**config.mk**
```make
export PLATFORM = asap7
export DESIGN_NAME = outport_uart_tx
export DESIGN_NICKNAME = d
export VERILOG_FILES = /design/src/rtl/outport_uart_tx_pkg.sv /design/src/rtl/outport_fifo.sv /design/src/rtl/outport_uart_tx.sv
export SDC_FILE = /design/constraint.sdc
export NUM_CORES = 1
export LEC_CHECK = 0
export BUFFER_PORTS_ARGS = -buffer_cell BUFx4_ASAP7_75t_R
export CELL_PAD_IN_SITES_DETAIL_PLACEMENT = 1
export CELL_PAD_IN_SITES_GLOBAL_PLACEMENT = 2
export CORE_MARGIN = 1
export CORE_UTILIZATION = 34
export CORNER = WC
export DETAILED_ROUTE_END_ITERATION = 7
export HOLD_SLACK_MARGIN = 8.0
export PLACE_DENSITY_LB_ADDON = 0.2
export SYNTH_ARGS = -nofsm -noshare
export SYNTH_HDL_FRONTEND = slang
export SYNTH_HIERARCHICAL = 1
export SYNTH_MINIMUM_KEEP_SIZE = 0
export SYNTH_SLANG_ARGS = --single-unit
```
**constraint.sdc**
```tcl
# times in ps, capacitances in fF
create_clock -name clk -period 530 [get_ports clk]
set_clock_uncertainty 5 [all_clocks]
set_input_delay 26.5 -clock clk [delete_from_list [all_inputs] [get_ports clk]]
set_output_delay 26.5 -clock clk [all_outputs]
set_load 1 [all_outputs]
```
**src/rtl/outport_uart_tx_pkg.sv**
```systemverilog
// Shared encodings for the output-port UART transmitter.
package outport_uart_tx_pkg;

    typedef enum logic [1:0] {
        ST_IDLE  = 2'd0,
        ST_START = 2'd1,
        ST_DATA  = 2'd2,
        ST_STOP  = 2'd3
    } state_t;

    localparam int BYTES_PER_WORD = 4;

endpackage

```
**src/rtl/outport_fifo.sv**
```systemverilog
// DEPTH x WIDTH synchronous FIFO with a registered occupancy count.
// Push is ignored when full and pop is ignored when empty; both may happen on one edge.
module outport_fifo #(
    parameter int DEPTH = 4,
    parameter int WIDTH = 32
) (
    input  logic                     clk,
    input  logic                     rst,
    input  logic                     push_i,
    input  logic [WIDTH-1:0]         push_dat_i,
    input  logic                     pop_i,
    output logic [WIDTH-1:0]         head_o,
    output logic [$clog2(DEPTH):0]   level_o,
    output logic                     full_o
);
    localparam int AW = $clog2(DEPTH);
    localparam logic [AW:0] FULL_LVL = DEPTH[AW:0];

    logic [WIDTH-1:0] mem_q [DEPTH];
    logic [AW-1:0]    wr_ptr_q, rd_ptr_q;
    logic [AW:0]      level_q, level_d;
    logic             do_push, do_pop;

    assign full_o  = (level_q == FULL_LVL);
    assign level_o = level_q;
    assign head_o  = mem_q[rd_ptr_q];
    assign do_push = push_i && !full_o;
    assign do_pop  = pop_i && (level_q != '0);

    always_comb begin
        level_d = level_q;
        case ({do_push, do_pop})
            2'b10:   level_d = level_q + 1'b1;
            2'b01:   level_d = level_q - 1'b1;
            default: level_d = level_q;
        endcase
    end

    always_ff @(posedge clk or posedge rst) begin
        if (rst) begin
            wr_ptr_q <= '0;
            rd_ptr_q <= '0;
            level_q  <= '0;
        end else begin
            if (do_push) wr_ptr_q <= wr_ptr_q + 1'b1;
            if (do_pop)  rd_ptr_q <= rd_ptr_q + 1'b1;
            level_q <= level_d;
        end
    end

    // Storage needs no reset: only entries between the pointers are ever read.
    always_ff @(posedge clk) begin
        if (do_push) mem_q[wr_ptr_q] <= push_dat_i;
    end

endmodule

```
**src/rtl/outport_uart_tx.sv**
```systemverilog
// Buffers 32-bit output-port words and sends each as 4 UART frames, LSB byte first.
// First start bit one edge after a write into an empty idle FIFO; writes while full are dropped and flagged.
module outport_uart_tx
    import outport_uart_tx_pkg::*;
#(
    parameter int CLKS_PER_BIT = 16,
    parameter int DEPTH        = 4
) (
    input  logic                    clk,
    input  logic                    rst,
    input  logic                    out_wr,
    input  logic [31:0]             out_data,
    output logic                    tx,
    output logic                    busy,
    output logic                    full,
    output logic                    overflow,
    output logic [$clog2(DEPTH):0]  level
);
    localparam int BW = (CLKS_PER_BIT > 1) ? $clog2(CLKS_PER_BIT) : 1;
    localparam logic [BW-1:0] BAUD_MAX  = BW'(CLKS_PER_BIT - 1);
    localparam logic [1:0]    LAST_BYTE = 2'(BYTES_PER_WORD - 1);

    state_t          state_q, state_d;
    logic [BW-1:0]   baud_q, baud_d;
    logic [2:0]      bit_q, bit_d;
    logic [1:0]      byte_q, byte_d;
    logic [31:0]     shreg_q, shreg_d;
    logic            tx_q, tx_d;
    logic            ovf_q, ovf_d;
    logic            pop;
    logic            baud_wrap;
    logic [31:0]     fifo_head;
    logic [$clog2(DEPTH):0] fifo_level;
    logic            fifo_full;

    outport_fifo #(.DEPTH(DEPTH), .WIDTH(32)) u_fifo (
        .clk        (clk),
        .rst        (rst),
        .push_i     (out_wr),
        .push_dat_i (out_data),
        .pop_i      (pop),
        .head_o     (fifo_head),
        .level_o    (fifo_level),
        .full_o     (fifo_full)
    );

    assign baud_wrap = (baud_q == BAUD_MAX);
    assign ovf_d     = ovf_q | (out_wr & fifo_full);

    always_comb begin
        state_d = state_q;
        baud_d  = baud_q;
        bit_d   = bit_q;
        byte_d  = byte_q;
        shreg_d = shreg_q;
        tx_d    = tx_q;
        pop     = 1'b0;
        if (state_q != ST_IDLE) baud_d = baud_wrap ? '0 : baud_q + 1'b1;
        case (state_q)
            ST_IDLE: begin
                tx_d = 1'b1;
                if (fifo_level != '0) begin
                    pop     = 1'b1;
                    shreg_d = fifo_head;
                    byte_d  = '0;
                    baud_d  = '0;
                    tx_d    = 1'b0;
                    state_d = ST_START;
                end
            end
            ST_START: begin
                if (baud_wrap) begin
                    bit_d   = '0;
                    tx_d    = shreg_q[0];
                    state_d = ST_DATA;
                end
            end
            ST_DATA: begin
                // The shifter always presents the current bit at [0], so after 8 shifts the next byte is in place.
                if (baud_wrap) begin
                    shreg_d = shreg_q >> 1;
                    if (bit_q == 3'd7) begin
                        tx_d    = 1'b1;
                        state_d = ST_STOP;
                    end else begin
                        bit_d = bit_q + 1'b1;
                        tx_d  = shreg_q[1];
                    end
                end
            end
            ST_STOP: begin
                if (baud_wrap) begin
                    if (byte_q != LAST_BYTE) begin
                        byte_d  = byte_q + 1'b1;
                        tx_d    = 1'b0;
                        state_d = ST_START;
                    end else if (fifo_level != '0) begin
                        pop     = 1'b1;
                        shreg_d = fifo_head;
                        byte_d  = '0;
                        tx_d    = 1'b0;
                        state_d = ST_START;
                    end else begin
                        tx_d    = 1'b1;
                        state_d = ST_IDLE;
                    end
                end
            end
            default: state_d = ST_IDLE;
        endcase
    end

    always_ff @(posedge clk or posedge rst) begin
        if (rst) begin
            state_q <= ST_IDLE;
            baud_q  <= '0;
            bit_q   <= '0;
            byte_q  <= '0;
            shreg_q <= '0;
            tx_q    <= 1'b1;
            ovf_q   <= 1'b0;
        end else begin
            state_q <= state_d;
            baud_q  <= baud_d;
            bit_q   <= bit_d;
            byte_q  <= byte_d;
            shreg_q <= shreg_d;
            tx_q    <= tx_d;
            ovf_q   <= ovf_d;
        end
    end

    assign tx       = tx_q;
    assign overflow = ovf_q;
    assign full     = fifo_full;
    assign level    = fifo_level;
    assign busy     = (state_q != ST_IDLE) | (fifo_level != '0);

endmodule

```
==> flow_metrics.py, run 1 <==
metrics = {
    "layout": {
        "multi_input_comb_area_um2": 66.44,
        "final_layout_size_suffix_gt1_share_pct": 41.38,
        "fin_nets": 1252,
        "n_fill_cell": 2408,
        "regArea_um2": 57.04,
        "fin_cells": 1376,
        "syn_to_final_growth_pct": 16.00,
        "antenna_cells": 0,
    },
    "routing": {
        "wl_um": 2901,
        "final_antenna_net_count": 0,
        "drc_errors": 0,
        "wl_per_cell_um": 2.108,
        "drtIter0Drc": 133,
        "dr_total_vias": 9197,
        "viasPerCell": 6.684,
        "firstDrtPassIters": 3,
    },
    "run": {
        "cap_violations": 0,
    },
    "critical_path": {
        "cp-start-kind": "flop",
        "arrival_ps": 468,
        "critPathMaxFanout": 6,
        "critPathTopFamily": "flip-flops",
        "cp.required_ps": 499,
        "cp_slowest_cell": "DFFASRHQNx1",
        "path_cells": "INVx1 > NOR3x2 > NAND2x1 > BUFx4",
        "crit_path_end_kind": "output port",
        "crit_buf_inv": 2,
        "crit_type": "flop to output port",
        "max_stage_delay_ps": 117,
    },
    "sta": {
        "tightest_slew_ps": 223.9,
        "final_hold_viol_count": 0,
        "setup-tns-final_ps": 0,
        "max_freq_mhz": 2000,
        "whs_ps": 18.24,
        "slew_viol_final": 0,
        "finalCritPeriodShare_pct": 94.32,
        "final-setup-viol-count": 0,
        "finalCriticalPeriod_ps": 499.9,
        "slew_headroom_pct": 30.03,
        "rsz0062_at_grt": "no",
    },
    "synth": {
        "synth_largest_area_cell": "DFFHQNx1",
        "synthXorXnorAreaFrac_pct": 0.8213,
        "ys_seq_elements": 180,
        "yosys_warnings": 33,
        "synth_compound_area_share_pct": 29.82,
        "yosysMostFrequentCell": "DFFHQNx1",
        "synth_area_um2": 136.7,
        "synth_comb_area_leader": "compound AO/OA/AOI/OAI gates",
        "ys_seq_area_share_pct": 41.73,
        "synthAdderAreaFrac_pct": 0,
        "synth_cell_types": 33,
        "synth_top_area_share_pct": 27.31,
        "yosys-top-cells-area": "DFFHQNx1 (27%), DFFASRHQNx1 (14%), AO21x2 (7.0%)",
        "avgSynthCellArea_um2": 0.1353,
        "synthSimpleGateAreaFrac_pct": 17.87,
        "syn_inst": 1010,
        "synth-main-ff-cell": "DFFHQNx1",
        "async_reset_ff_share_pct": 28.89,
        "ys_top_cells_by_count": "DFFHQNx1 (128), INVx1 (112), NOR2x1 (104)",
    },
    "floorplan": {
        "rows": 73,
        "die_area_um2": 486.2,
        "start_util_pct": 34.71,
        "num_io_pins": 42,
        "core_area_um2": 393.8,
        "die_h_um": 22.05,
        "die-width_um": 22.05,
    },
    "cts": {
        "cts-root-buf": "BUFx4",
        "cts_sinks": 180,
        "cts.path.max_buffers": 2,
        "clock_latency_ps": 129,
        "cts_htree_levels": 4,
        "clkTransAtPathRegs_ps": 28,
        "tritoncts": "built",
        "cts_inserted_buffers": 17,
    },
    "global_route": {
        "grt_overflow": 0,
        "grt_pass1_wl_um": 4567,
        "grt_pass1_vias": 9001,
        "grt_use_total_pct": 7.384,
        "grt_max_degree": 49,
    },
    "pwr": {
        "leakage_nw": 1679,
        "max-vdd-ir-drop_mv": 2.918,
        "powerDensity_mw_per_mm2": 12650,
    },
    "worst_hold_path": {
        "hold_path_class": "input pin to asynchronous set/reset pin",
    },
    "placement": {
        "dpl.hpwl_um": 1791,
        "place_congestion": 0.5293,
        "dp_cells": 1206,
        "io_buffers": 41,
    },
    "outcome": {
        "status": "finished, final reports clean",
    },
}
## power breakdown
group          leakage (nW)  total, mW  switching [mW]  internal (mW)
Clock                   113      0.282           0.119          0.163
Sequential              511      0.709           0.112          0.596
Combinational          1050       1.02           0.462          0.552
Total                  1680       2.01           0.694           1.31
## logic make-up (layout without fill, tap and decap cells)
| group | Yosys count | after routing |
|---|---|---|
| other | 2 | 52 |
| buffers and inverters | 191 | 361 |
| and+or+nand+nor | 274 | 274 |
| AOI/OAI and AO/OA | 356 | 356 |
| DFF | 180 | 180 |
| xor gates and xnor gates | 7 | 7 |
## worst min-delay path, cell delays in order
cell	delay [ps]
BUFx2	23
BUFx2	26
BUFx4	37
BUFx2	31
INVx1	11
BUFx2	40
## repair_timing
| item | 4_1_cts | 5_1_grt |
|---|---|---|
| resized for setup | 1 | 1 |
| setup buffers | 0 | 2 |
| hold buffers | 136 | 0 |
| pin swaps | 0 | 0 |
| hold endpoints to repair | 169 | 0 |
| endpoints found under the setup margin | 1 | 1 |
## path summary, 6_finish.rpt
path,cells past startpoint,slack (ps),start,endpoint
setup / recovery,4,30,u_fifo/level_o[0],busy
min in group clk,5,23,out_data[0],u_fifo/mem_q[2][0]
max in group asynchronous,6,318,rst,shreg_q[9]
hold / removal,6,18,rst,u_fifo/level_o[0]
hold reg to reg,1,90,baud_q[3],baud_q[3]
setup reg to reg,7,46,u_fifo/level_o[0],u_fifo/mem_q[0][14]
## layout by cell type (no fill, tap or decap), types with 7 or more instances in the layout
cell type,instances
AO21x2,94
INVx1,108
OAI21x1,41
DFFHQNx1,128
AO21x1,75
BUFx10,19
AND2x2,7
OA211x2,41
AND3x1,36
TIEHIx1,52
BUFx3,9
AO211x2,31
BUFx6f,9
DFFASRHQNx1,52
OR3x1,41
BUFx4,42
NOR2x1,104
BUFx2,159
OA21x2,64
NAND2x1,74
## per-layer routing
metal  track usage [%]  wire length, µm
M4               1.477              107
M6                   0                0
M5               1.577               47
M7                   0                0
M3               15.48             1468
M2               17.24             1277
## layout make-up
class | instances | area share, %
clock buffer | 27 | 3.301
clock inverter | 5 | 0.2483
inverter | 112 | 3.126
multi-input combinational | 637 | 41.90
sequential | 180 | 35.97
tap | 146 | 2.685
tie | 52 | 1.434
timing repair buffer | 217 | 11.33
## through the flow
| stage | total power [mW] | cell area, µm² | utilization [%] | worst slack (ps) |
|---|---|---|---|---|
| 2_1_floorplan | 1.595 | 138.9 | - | 36.10 |
| 3_3_place_gp | 1.688 | 142.7 | 36.24 | 62.27 |
| 3_5_place_dp | 1.691 | 142.7 | 36.24 | 56.47 |
| 4_1_cts | 2.018 | 158.4 | 40.22 | 3.533 |
| 5_1_grt | 2.090 | 158.6 | 40.26 | 0.7072 |
| 6_report | 2.006 | 158.6 | 40.26 | 30.11 |
## state kept, by name (all words and copies together), names as in the netlist
signal           flops
shreg_q             32
byte_q               2
tx                   1
overflow             1
bit_q                3
u_fifo/rd_ptr_q      2
u_fifo/mem_q       128
state_q              2
u_fifo/level_o       3
baud_q               4
u_fifo/wr_ptr_q      2
Power figures use the tool's default switching activity.
==> run 2: changes to the inputs <==
- ABC_AREA: unset -> 1
==> run 2 against run 1 <==
Via count is 3.9% lower; sequential power is 14% lower; register-to-register slack worse by 13 ps; highest routed layer unchanged.
==> flow_metrics.py, run 2 <==
metrics = {
    "floorplan": {
        "core_area_um2": 393.8,
        "num_io_pins": 42,
        "die-width_um": 22.05,
        "start_util_pct": 34.71,
        "rows": 73,
        "die_area_um2": 486.2,
        "die_h_um": 22.05,
    },
    "routing": {
        "final_antenna_net_count": 0,
        "wl_um": 2796,
        "m3_wirelength_um": 1359,
        "drc_errors": 0,
        "firstDrtPassIters": 3,
        "wl_per_cell_um": 2.044,
        "viasPerCell": 6.461,
        "dr_total_vias": 8838,
        "drtIter0Drc": 142,
        "route.m4.wl_um": 105,
        "routedLengthm2_um": 1278,
    },
    "critical_path": {
        "startpoint": "u_fifo/level_o[1]",
        "arrival_ps": 601,
        "r2r_slack_ps": 33,
        "cp.required_ps": 634,
        "reg2reg_depth": 7,
        "cp-start-kind": "flop",
        "critPathMaxFanout": 11,
        "crit_type": "flop to flop",
        "crit_path_end_kind": "flop",
        "rr_startpoint": "u_fifo/level_o[1]",
        "reg2reg_to": "u_fifo/mem_q[3][28]",
        "endpoint": "u_fifo/mem_q[3][28]",
    },
    "sta": {
        "final-setup-viol-count": 0,
        "setup-tns-final_ps": 0,
        "fin_ws_ps": 33.14,
        "rsz0062_at_grt": "no",
        "tightest_slew_ps": 224.8,
        "max_freq_mhz": 2013,
        "slew_headroom_pct": 29.74,
        "slew_viol_final": 0,
        "finalCriticalPeriod_ps": 496.9,
        "finalCritPeriodShare_pct": 93.75,
        "final_hold_viol_count": 0,
    },
    "synth": {
        "async_reset_ff_share_pct": 28.89,
        "yosys_warnings": 33,
        "ys_seq_area_share_pct": 41.72,
        "ys_seq_elements": 180,
        "avgSynthCellArea_um2": 0.1375,
        "syn_inst": 994,
        "synth_top_area_share_pct": 27.30,
        "yosysMostFrequentCell": "AO21x1",
        "synth_largest_area_cell": "DFFHQNx1",
        "synth_cell_types": 32,
        "ys_top_cells_by_count": "AO21x1 (264), NOR2x1 (145), DFFHQNx1 (128)",
        "synth-main-ff-cell": "DFFHQNx1",
        "yosys-top-cells-area": "DFFHQNx1 (27%), AO21x1 (17%), DFFASRHQNx1 (14%)",
        "synth_area_um2": 136.7,
    },
    "cts": {
        "cts_sinks": 180,
        "clkTransAtPathRegs_ps": 28,
        "cts_htree_levels": 4,
        "cts_inserted_buffers": 17,
        "tritoncts": "built",
        "clock_latency_ps": 129,
        "cts-root-buf": "BUFx4",
        "cts.path.max_buffers": 2,
    },
    "layout": {
        "layout_common_cells": "AO21x1 (264), BUFx2 (145), NOR2x1 (144)",
        "n_fill_cell": 2451,
        "syn_to_final_growth_pct": 16.73,
        "fin_nets": 1244,
        "final_layout_size_suffix_gt1_share_pct": 26.35,
        "largest_reg_flops": 128,
        "regArea_um2": 57.04,
        "multi_input_comb_area_um2": 68.69,
        "antenna_cells": 0,
        "layout_commonest_cell": "AO21x1",
        "reg.largest.list": "u_fifo/mem_q (128), shreg_q (32), baud_q (4)",
        "top_register": "u_fifo/mem_q",
    },
    "placement": {
        "dpl.hpwl_um": 1748,
        "place_congestion": 0.5271,
        "pre_cts_slack_ps": 38.66,
        "io_buffers": 41,
    },
    "pwr": {
        "intPower_uw": 940.1,
        "leakage_nw": 1939,
        "max-vdd-ir-drop_mv": 2.276,
        "p_sw_share_pct": 29.93,
        "p_seq_share_pct": 45.2,
        "power.share.clock_pct": 22.3,
        "p_sw_uw": 402.4,
        "pwr-share-comb_pct": 32.6,
        "powerDensity_mw_per_mm2": 8425,
    },
    "run": {
        "cap_violations": 0,
    },
    "global_route": {
        "grt_use_total_pct": 7.245,
        "grt_max_degree": 43,
        "grt_pass1_wl_um": 4466,
        "grt_overflow": 0,
        "grt_pass1_vias": 8618,
    },
    "outcome": {
        "status": "finished, final reports clean",
    },
    "worst_hold_path": {
        "hold_path_class": "input pin to asynchronous set/reset pin",
    },
}
[run 2: kinds of logic after synthesis]
group,after synthesis,synth area share (%)
and+or+nand+nor,325,24.90
DFF,180,41.72
buffers and inverters,128,8.010
xor gates and xnor gates,9,1.067
other,2,0.06399
AOI/OAI and AO/OA,350,24.23
[run 2: what timing repair did]
| action | CTS | global route |
|---|---|---|
| setup endpoints to repair | 1 | 6 |
| resized for setup | 0 | 4 |
| pin swaps | 0 | 0 |
| setup buffers | 1 | 0 |
| endpoints found under the hold margin | 169 | 0 |
| hold buffers | 135 | 0 |
[run 2: critical path, stage by stage, from the launching register on]
cell and delay, ps:
DFFASRHQNx1 108, NAND2x1 41, OAI21x1 85, NOR2x2 94
BUFx3 68, NOR2x1 20, AO21x1 25, BUFx2 25
[run 2: how the worst min path moves through the flow]
stage / from / to / slack (ps)
finish: rst / u_fifo/wr_ptr_q[1] / 19
global route: out_data[10] / u_fifo/mem_q[0][10] / 11
detailed placement: rst / u_fifo/level_o[2] / 67
floorplan: rst / u_fifo/level_o[0] / 16
CTS: out_wr / overflow / 13
global placement: rst / u_fifo/level_o[2] / 67
[run 2: per-layer routing]
| layer | global-route usage (%) | share of wire [%] |
|---|---|---|
| M2 | 17.80 | 46 |
| M3 | 14.36 | 49 |
| M4 | 1.437 | 3.8 |
| M5 | 1.685 | 1.9 |
| M6 | 0 | 0 |
| M7 | 0 | 0 |
[run 2: metrics by stage]
stage | std cells | utilization (%) | power [mW] | hold WS, ps | area (µm²)
2_1_floorplan | 1044 | - | 0.9536 | 16.01 | 138.9
3_3_place_gp | 1200 | 36.38 | 1.005 | 66.55 | 143.2
3_5_place_dp | 1200 | 36.38 | 1.007 | 67.03 | 143.2
4_1_cts | 1368 | 40.50 | 1.352 | 12.62 | 159.5
5_1_grt | 1368 | 40.52 | 1.396 | 11.16 | 159.6
6_report | 1368 | 40.52 | 1.344 | 19.50 | 159.6
[run 2: final cells by class]
class | count | area share, %
multi-input cells | 684 | 43.04
flip-flops and latches | 180 | 35.74
repair buffers | 215 | 11.37
clock buffers | 23 | 3.262
well taps | 146 | 2.668
inverters | 59 | 1.800
tie cells | 52 | 1.425
clock inverters | 9 | 0.6944
[run 2: power by group through the flow]
stage | registers, mW | logic, mW | clock network, mW
after floorplan | 0.610 | 0.344 | 0
after global placement | 0.619 | 0.386 | 0
after detailed placement | 0.618 | 0.390 | 0
after CTS | 0.607 | 0.439 | 0.306
after global routing | 0.615 | 0.465 | 0.315
final | 0.607 | 0.438 | 0.300
==> run 3: changes to the inputs <==
- clock period: 530 -> 580 ps (I/O delays scaled with it)
==> run 3 against run 2 <==
Global-route usage is essentially flat; largest power group unchanged; flip-flop and latch count unchanged; sequential share of layout area rose by 0.28 points; setup slack better by 25 ps; register-to-register slack improved by 45 ps; count of clock-buffer cells in the layout rose by 1; largest cell class unchanged; non-clock buffer count is 14 lower; die area unchanged; core utilization shrank 0.31 points; combinational power down 11%.
==> flow_metrics.py, run 3 (same netlist as run 2, synthesis figures left out) <==
metrics = {
    "critical_path": {
        "crit_buf_inv": 2,
        "startpoint": "u_fifo/level_o[2]",
        "path_cells": "INVx1 > NOR3x1 > NAND2x2 > BUFx4",
        "max_stage_delay_ps": 110,
        "cp-start-kind": "flop",
        "crit_path_end_kind": "output port",
        "arrival_ps": 487,
        "cp_slowest_cell": "DFFASRHQNx1",
        "crit_type": "flop to output port",
        "cp.required_ps": 546,
        "critPathTopFamily": "simple AND/OR/NAND/NOR gates",
        "critPathMaxFanout": 7,
        "rr_startpoint": "u_fifo/level_o[2]",
    },
    "routing": {
        "viasPerCell": 6.410,
        "drc_errors": 0,
        "firstDrtPassIters": 3,
        "drtIter0Drc": 151,
        "wl_per_cell_um": 2.020,
        "dr_total_vias": 8679,
        "final_antenna_net_count": 0,
        "wl_um": 2735,
    },
    "floorplan": {
        "start_util_pct": 34.71,
        "die_area_um2": 486.2,
        "rows": 73,
        "die_h_um": 22.05,
        "die-width_um": 22.05,
        "num_io_pins": 42,
        "core_area_um2": 393.8,
    },
    "worst_hold_path": {
        "hold_path_class": "input pin to flop",
        "hp-start": "out_wr",
    },
    "placement": {
        "io_buffers": 41,
        "dpl.hpwl_um": 1649,
        "place_congestion": 0.5243,
        "dp_cells": 1186,
        "pre_cts_slack_ps": 76.59,
    },
    "pwr": {
        "intPower_uw": 858.0,
        "leakage_nw": 1890,
        "powerDensity_mw_per_mm2": 7728,
        "p_sw_share_pct": 29.73,
        "p_seq_share_pct": 45.3,
        "max-vdd-ir-drop_mv": 1.922,
        "pwr-share-comb_pct": 31.9,
        "power.share.clock_pct": 22.8,
        "p_sw_uw": 363.8,
    },
    "layout": {
        "regArea_um2": 57.04,
        "syn_to_final_growth_pct": 15.83,
        "largest_reg_flops": 128,
        "top_register": "u_fifo/mem_q",
        "fin_cells": 1354,
        "multi_input_comb_area_um2": 68.63,
        "reg.largest.list": "u_fifo/mem_q (128), shreg_q (32), baud_q (4)",
        "finish.utilization_pct": 40.21,
        "fin_nets": 1230,
        "layout_commonest_cell": "AO21x1",
        "antenna_cells": 0,
        "layout_common_cells": "AO21x1 (264), NOR2x1 (145), BUFx2 (144)",
        "final_layout_size_suffix_gt1_share_pct": 25.33,
        "n_fill_cell": 2375,
    },
    "cts": {
        "cts_sinks": 180,
        "clock_latency_ps": 130,
        "tritoncts": "built",
        "clkTransAtPathRegs_ps": 25,
        "cts.path.max_buffers": 2,
        "cts-root-buf": "BUFx4",
        "ctsResizeCount": 0,
        "cts_htree_levels": 4,
        "cts_inserted_buffers": 17,
    },
    "global_route": {
        "grt_max_degree": 65,
        "grt_pass1_vias": 8733,
        "grt_pass1_wl_um": 4458,
        "grt_overflow": 0,
        "grt_use_total_pct": 7.214,
    },
    "sta": {
        "final-setup-viol-count": 0,
        "finalCritPeriodShare_pct": 89.90,
        "fin_ws_ps": 58.57,
        "max_freq_mhz": 1918,
        "rsz0062_at_grt": "no",
        "final_hold_viol_count": 0,
        "tightest_slew_ps": 188.0,
        "slew_viol_final": 0,
        "setup-tns-final_ps": 0,
        "whs_ps": 21.08,
        "slew_headroom_pct": 41.25,
        "finalCriticalPeriod_ps": 521.4,
    },
    "outcome": {
        "status": "finished, final reports clean",
    },
    "run": {
        "cap_violations": 0,
    },
}
[run 3: cell count changes in the layout (fill, tap and decap cells not counted), sizes merged]
cell / previous run / this run
INV: 67 / 65
CKINVDC: 1 / 2
BUF: 238 / 225
[run 3: worst paths after layout]
| check | to | slack [ps] | cells past startpoint |
|---|---|---|---|
| worst min-delay path | overflow | 21 | 5 |
| max in group asynchronous | shreg_q[5] | 382 | 7 |
| worst max-delay path | busy | 59 | 4 |
| worst min register to register | baud_q[1] | 93 | 1 |
| worst max register to register | u_fifo/level_o[1] | 78 | 9 |
| min in group asynchronous | overflow | 31 | 6 |
[run 3: final cells by class]
cell class | count | area share (%)
multi-input combinational | 684 | 43.34
clock buffer | 24 | 3.416
inverter | 59 | 1.805
clock inverter | 8 | 0.7827
tap | 146 | 2.689
sequential | 180 | 36.02
timing repair buffer | 201 | 10.51
tie | 52 | 1.436
[run 3: power by group through the flow]
stage / Clock [mW] / Combinational [mW] / Sequential (mW)
after floorplan: 0 / 0.314 / 0.557
after global placement: 0 / 0.348 / 0.564
after detailed placement: 0 / 0.350 / 0.564
after CTS: 0.284 / 0.393 / 0.555
after global routing: 0.294 / 0.416 / 0.561
final: 0.279 / 0.390 / 0.555
[run 3: repair_timing]
action / CTS / global route
hold buffers: 136 / 0
endpoints found under the hold margin: 151 / 0
setup buffers: 0 / 0
[run 3: worst register-to-register path: stages (launching register included)]
cell	delay, ps
DFFASRHQNx1	110
INVx1	68
INVx1	30
NAND2x1	44
NAND2x1	34
OAI21x1	24
OAI21x1	47
XOR2x2	69
NOR2x1	20
AOI21x1	23
[run 3: metal layers]
metal  track usage (%)  wire, µm  vias up
M6                   0         0        0
M3               14.59      1350      159
M1                   -         -     3598
M7                   0         0        -
M5               1.476        43        0
M2               17.19      1247     4881
M4               1.838        94       41
[run 3: through the flow]
step	area, µm²	total power [mW]
after global placement	141.8	0.9116
final	158.3	1.224
after global routing	158.3	1.271
after CTS	158.3	1.233
after detailed placement	141.8	0.9138
after floorplan	138.9	0.8716
